## config.mk

```make
export PLATFORM = ihp-sg13g2
export DESIGN_NAME = sp_unit_param
export DESIGN_NICKNAME = d
export VERILOG_FILES = /design/src/rtl/sp_unit_param.sv
export SDC_FILE = /design/constraint.sdc
export NUM_CORES = 1
export LEC_CHECK = 0
export ABC_CLOCK_PERIOD_IN_PS = 2700
export BUFFER_PORTS_ARGS = -buffer_cell sg13g2_buf_2
export CAP_MARGIN = 25
export CORE_MARGIN = 20
export CORE_UTILIZATION = 28
export CTS_BUF_LIST = sg13g2_buf_2
export DETAILED_ROUTE_END_ITERATION = 10
export SYNTH_ARGS = -nofsm -noshare
export SYNTH_HDL_FRONTEND = slang
export SYNTH_SLANG_ARGS = --single-unit
```

## constraint.sdc

```tcl
create_clock -name clock -period 2.7 [get_ports clock]
set_input_delay 0.54 -clock clock [delete_from_list [all_inputs] [get_ports clock]]
set_output_delay 0.54 -clock clock [all_outputs]
set_load 0.005 [all_outputs]
```

## src/rtl/sp_unit_param.sv

```systemverilog
// Stack-pointer unit: INC/DEC/REL arithmetic, byte-beat LOAD, and multi-byte PUSH/POP address sequencing.
// Optional macro SP_LIMIT_EN adds limit_lo/limit_hi bounds checking on PUSH/POP with a fault pulse.
module sp_unit_param #(
  parameter int                ADDR_W     = 16,
  parameter int                BYTE_W     = 8,
  parameter int                WORD_BYTES = 2,
  parameter int                STEP       = 1,
  parameter logic [ADDR_W-1:0] RESET_VAL  = 16'hFFFE
) (
  input  logic              clock,
  input  logic              reset,
  input  logic [2:0]        op,
  input  logic              op_valid,
  output logic              op_ready,
  input  logic [1:0]        src_sel,
  input  logic [BYTE_W-1:0] data_bus,
  input  logic [BYTE_W-1:0] alu_in,
  input  logic [BYTE_W-1:0] reg_file_out2,
  input  logic              byte_valid,
  input  logic              load_abort,
`ifdef SP_LIMIT_EN
  input  logic [ADDR_W-1:0] limit_lo,
  input  logic [ADDR_W-1:0] limit_hi,
  output logic              fault,
`endif
  output logic [ADDR_W-1:0] sp,
  output logic [ADDR_W-1:0] mem_addr,
  output logic              mem_valid,
  output logic              done,
  output logic              rel_h,
  output logic              rel_c
);

  // state  | meaning
  // S_IDLE | waiting for an op; INC/DEC/REL complete here in one edge
  // S_LOAD | collecting SP bytes; cnt==NB is the post-done tail cycle
  // S_PUSH | pre-decrement beats; cnt==WORD_BYTES is the post-done tail cycle
  // S_POP  | post-increment beats; same tail handling as S_PUSH
  typedef enum logic [1:0] {S_IDLE, S_LOAD, S_PUSH, S_POP} state_t;

  localparam int NB      = ADDR_W / BYTE_W;
  localparam int CNT_MAX = (NB > WORD_BYTES) ? NB : WORD_BYTES;
  localparam int CNT_W   = $clog2(CNT_MAX + 1);

  state_t              state;
  logic [CNT_W-1:0]    cnt;
  logic [ADDR_W-1:0]   temp;
  logic [BYTE_W-1:0]   b_sel;
  logic [ADDR_W-1:0]   load_word;
  logic [ADDR_W-1:0]   rel_ext;
  logic [BYTE_W:0]     rel_sum;
  logic [4:0]          rel_nib;
  logic                push_reject;
  logic                pop_reject;

  assign op_ready = (state == S_IDLE);

  always_comb begin
    case (src_sel)
      2'd1:    b_sel = alu_in;
      2'd2:    b_sel = reg_file_out2;
      default: b_sel = data_bus;
    endcase
  end

  // Current beat merged into the buffered slots; on the final beat this is the new SP.
  always_comb begin
    load_word = temp;
    for (int i = 0; i < NB; i++) begin
      if (cnt == CNT_W'(i)) load_word[i*BYTE_W +: BYTE_W] = b_sel;
    end
  end

  assign rel_ext = ADDR_W'($signed(b_sel));
  assign rel_sum = {1'b0, sp[BYTE_W-1:0]} + {1'b0, b_sel};
  assign rel_nib = {1'b0, sp[3:0]} + {1'b0, b_sel[3:0]};

`ifdef SP_LIMIT_EN
  logic [ADDR_W:0] push_low;
  logic [ADDR_W:0] pop_high;
  // Extra top bit catches the borrow/carry so a wrapped address counts as a violation.
  assign push_low    = {1'b0, sp} - (ADDR_W+1)'(WORD_BYTES);
  assign pop_high    = {1'b0, sp} + (ADDR_W+1)'(WORD_BYTES - 1);
  assign push_reject = push_low[ADDR_W] || (push_low[ADDR_W-1:0] < limit_lo);
  assign pop_reject  = (pop_high > {1'b0, limit_hi});
`else
  assign push_reject = 1'b0;
  assign pop_reject  = 1'b0;
`endif

  always_ff @(posedge clock or negedge reset) begin
    if (!reset) begin
      state     <= S_IDLE;
      sp        <= RESET_VAL;
      temp      <= '0;
      cnt       <= '0;
      mem_addr  <= '0;
      mem_valid <= 1'b0;
      done      <= 1'b0;
      rel_h     <= 1'b0;
      rel_c     <= 1'b0;
`ifdef SP_LIMIT_EN
      fault     <= 1'b0;
`endif
    end else begin
      done      <= 1'b0;
      mem_valid <= 1'b0;
`ifdef SP_LIMIT_EN
      fault     <= 1'b0;
`endif
      case (state)
        S_IDLE: begin
          if (op_valid) begin
            case (op)
              3'd1: sp <= sp + ADDR_W'(STEP);
              3'd2: sp <= sp - ADDR_W'(STEP);
              3'd3: begin
                state <= S_LOAD;
                cnt   <= '0;
              end
              3'd4: begin
                sp    <= sp + rel_ext;
                rel_c <= rel_sum[BYTE_W];
                rel_h <= rel_nib[4];
              end
              3'd5: begin
                if (push_reject) begin
`ifdef SP_LIMIT_EN
                  fault <= 1'b1;
`endif
                end else begin
                  sp        <= sp - 1'b1;
                  mem_addr  <= sp - 1'b1;
                  mem_valid <= 1'b1;
                  cnt       <= CNT_W'(1);
                  done      <= (WORD_BYTES == 1);
                  state     <= S_PUSH;
                end
              end
              3'd6: begin
                if (pop_reject) begin
`ifdef SP_LIMIT_EN
                  fault <= 1'b1;
`endif
                end else begin
                  sp        <= sp + 1'b1;
                  mem_addr  <= sp;
                  mem_valid <= 1'b1;
                  cnt       <= CNT_W'(1);
                  done      <= (WORD_BYTES == 1);
                  state     <= S_POP;
                end
              end
              default: ;
            endcase
          end
        end
        S_LOAD: begin
          if (cnt == CNT_W'(NB) || load_abort) begin
            state <= S_IDLE;
            cnt   <= '0;
          end else if (byte_valid) begin
            temp <= load_word;
            cnt  <= cnt + 1'b1;
            if (cnt == CNT_W'(NB - 1)) begin
              sp   <= load_word;
              done <= 1'b1;
            end
          end
        end
        S_PUSH, S_POP: begin
          if (cnt == CNT_W'(WORD_BYTES)) begin
            state <= S_IDLE;
            cnt   <= '0;
          end else begin
            mem_valid <= 1'b1;
            cnt       <= cnt + 1'b1;
            done      <= (cnt == CNT_W'(WORD_BYTES - 1));
            if (state == S_PUSH) begin
              sp       <= sp - 1'b1;
              mem_addr <= sp - 1'b1;
            end else begin
              sp       <= sp + 1'b1;
              mem_addr <= sp;
            end
          end
        end
        default: state <= S_IDLE;
      endcase
    end
  end

endmodule

```

==> summary.md <==
| Metric | Value |
|---|---|
| CTS Root Cell | `buf_2` |
| DRT Pass-1 Iters | `5` |
| Final nets | `815` |
| Xor-xnor portion of the synthesized cell area | `0.0629` |
| Mean Syn Cell Area | `13.6 sq um` |
| Gr usage total | `0.0622` |
| Ys flop type | `dfrbpq_1` |
| Num rows | `47` |
| CTS H-Tree Depth | `3` |
| RSZ-0062 raised after global routing | `no` |
| Register share of total power | `0.405` |
| Detailed placement HPWL | `19000 microns` |
| Vias in the first global route | `5367` |
| Grt ovf | `0` |
| Fmax | `450 MHz` |
| Fin crit period | `2.22 ns` |
| Worst R2R Path Depth | `10` |
| Post-synth top cells | `nor2_1, o21ai_1, nand2_1` |
| Die Wd | `224 microns` |
| Psw | `1840 uW` |
| Simple-gate area share of the yosys netlist | `0.227` |
| Yosys warns | `1` |
| Final setup fails | `0` |
| Synth Net Count | `731` |
| Clock tree buffer depth | `2` |
| Worst Setup EP | `sp[8]` |
| Synth area leaders | `dfrbpq_1, mux2_1, o21ai_1` |
| Internal Pwr Total | `2700 uW` |
| Min-delay worst type | `reg -> reg` |
| Compound-Gate Fraction of Synth Area | `0.207` |
| Net Sw Frac | `0.405` |
| Final ANT Viol Nets | `0` |
| Initial Util | `0.291` |
| Post-synthesis sequential area ratio | `0.290` |
| Sink Count | `56` |
| CTS clk-pin slew, worst paths | `0.08 ns` |
| Placed Area | `9820 sq um` |
| Worst slew pin tran | `0.577 ns` |
| Die area | `50100 sq um` |
| Pin count of the biggest net entering global routing | `9` |
| CTS resizes | `0` |
| Mux contribution to synthesized area | `0.108` |
| Routed WL | `23700 microns` |
| Residual DRC | `0` |
| Period utilization | `0.824` |
| Beginning of the critical path | `src_sel[1]` |
| Max IR drop VDD | `9130 uV` |
| Global placer's final weighted congestion | `0.553` |
| Combinational share of power | `0.540` |
| Wire length of the first global-routing pass | `36200 microns` |
| Post-CTS Setup Bufs | `0` |
| CP arrival | `2.40 ns` |
| R2R setup slack | `0.64 ns` |
| Share of the synthesized area in the top cell type | `0.290` |
| Diodes inserted | `0` |
| Post-DR vias/cell | `6.84` |
| Cells after Synth | `697` |
| CTS buffer count | `9` |
| Status | `completed` |
| Slew margin rel. | `0.770` |
| Share of post-route cells with drive strength above 1 | `0.140` |
| Yosys cell types | `40` |
| Clock power frac | `0.055` |
| CP max FO | `8` |
| Top-count cell post-synth | `nor2_1` |
| Design Area, Final | `9910 sq um` |
| Critical Path RT | `2.88 ns` |
| Vias | `5327` |
| Worst R2R End | `sp[13]` |
| Post-CTS Hold Buffers | `0` |
| Die Span Y | `224 microns` |
| DR iter-0 viols | `257` |
| Final TNS setup | `0 ns` |
| Max-cap violations | `0` |
| N_taps | `0` |
| Static leakage | `1.45 uW` |
| Drt wl/cell | `30.4 microns` |
| Seq cells post-synth | `56` |
| Synth Cell Area | `9470 sq um` |
| Io pins | `71` |
| Kind of critical path | `in -> reg` |
| Final Max Slew Viols | `0` |
| Final Skew | `0.0210 ns` |
| R2R Path Start | `sp[6]` |
| Worst skew pair latency | `0.30 ns` |
| I/O Buffers | `70` |
| Max-fanout violation count | `0` |
| Cell type with the highest aggregate area in the netlist | `dfrbpq_1` |
| Layout area overhead | `4.62%` |
| CTS tree | `built` |
| Pwr dens | `459 nW/um^2` |
| Initial antenna violation count | `0` |
| Area of the core | `32600 sq um` |
| Critical Path Start Type | `input pin` |
| Fin. Hold Viols | `0` |
| Largest family of logic cells by synthesized area | `simple AND/OR/NAND/NOR gates` |
| Crit. End Element | `flop` |
## worst min-delay path by stage
stage,start,end,slack (ns),cells past startpoint
global placement,temp[7],temp[7],0.27,2
CTS,temp[7],temp[7],0.30,2
global route,mem_addr[9],mem_addr[9],0.33,2
floorplan,temp[4],temp[4],0.26,2
finish,temp[7],temp[7],0.30,2
detailed placement,temp[7],temp[7],0.28,2
## critical path, cell delays in order
cell and delay, ns:
buf_2 0.12, buf_2 0.17, mux2_2 0.20, mux2_1 0.19, and2_1 0.13, or3_1 0.15, a221oi_1 0.15, a21oi_2 0.17
buf_2 0.16, nor2_1 0.10, mux2_1 0.13, xnor2_1 0.09, a22oi_1 0.09
## cells by family (layout without fill, tap and decap cells)
kind of cell | after synthesis | after routing
compound gates | 191 | 191
simple gates | 253 | 253
mux | 55 | 55
flops | 56 | 56
buf+inv | 101 | 183
xor+xnor | 41 | 41
## stage by stage
| stage | instances | power [uW] | setup slack [ns] | hold WS [ns] | utilization |
|---|---|---|---|---|---|
| CTS | 779 | 4550 | 0.528 | 0.301 | 0.304 |
| global route | 779 | 4880 | 0.371 | 0.327 | 0.304 |
| global placement | 770 | 4290 | 0.277 | 0.275 | 0.302 |
| floorplan | 697 | 3630 | 0.593 | 0.260 | - |
| detailed placement | 770 | 4300 | 0.191 | 0.279 | 0.302 |
| finish | 779 | 4540 | 0.475 | 0.298 | 0.304 |
## power groups by stage
stage / logic (uW) / registers, uW / clock network (uW)
floorplan: 1860 / 1760 / 0
global placement: 2420 / 1870 / 0
detailed placement: 2430 / 1870 / 0
CTS: 2440 / 1840 / 261
global route: 2720 / 1870 / 290
finish: 2450 / 1840 / 252
## final cells by class
| cell class | count | area [sq um] |
|---|---|---|
| Timing Repair Buffer | 144 | 1180 |
| Multi-Input combinational cell | 540 | 5720 |
| Clock buffer | 9 | 81.6 |
| Sequential cell | 56 | 2740 |
| Fill cell | 2226 | 22700 |
| Inverter | 30 | 176 |
## per-layer routing
metal   vias up  global-route usage  routed length, microns
Metal1     2634                   -                       -
Metal2     2541               0.135                   10500
Metal3      148               0.115                   12300
Metal4        4            0.000434                     860
Metal5        -            0.000617                      70
## cells in the final DEF, fill, tap and decap left out, types with 19 or more instances in the layout
| master | count |
|---|---|
| buf_2 | 84 |
| nor2_1 | 79 |
| o21ai_1 | 74 |
| buf_1 | 69 |
| nand2_1 | 58 |
| a21oi_1 | 57 |
| dfrbpq_1 | 56 |
| mux2_1 | 44 |
| xnor2_1 | 39 |
| nand3_1 | 37 |
| inv_1 | 25 |
| a221oi_1 | 25 |
| a22oi_1 | 19 |
## flip-flops by register name (all words and copies together), names as in the netlist
register   flops
cnt            2
done           1
mem_addr      16
mem_valid      1
rel_c          1
rel_h          1
sp            16
state          2
temp          16
No activity file was read; power rests on OpenSTA's default activity.
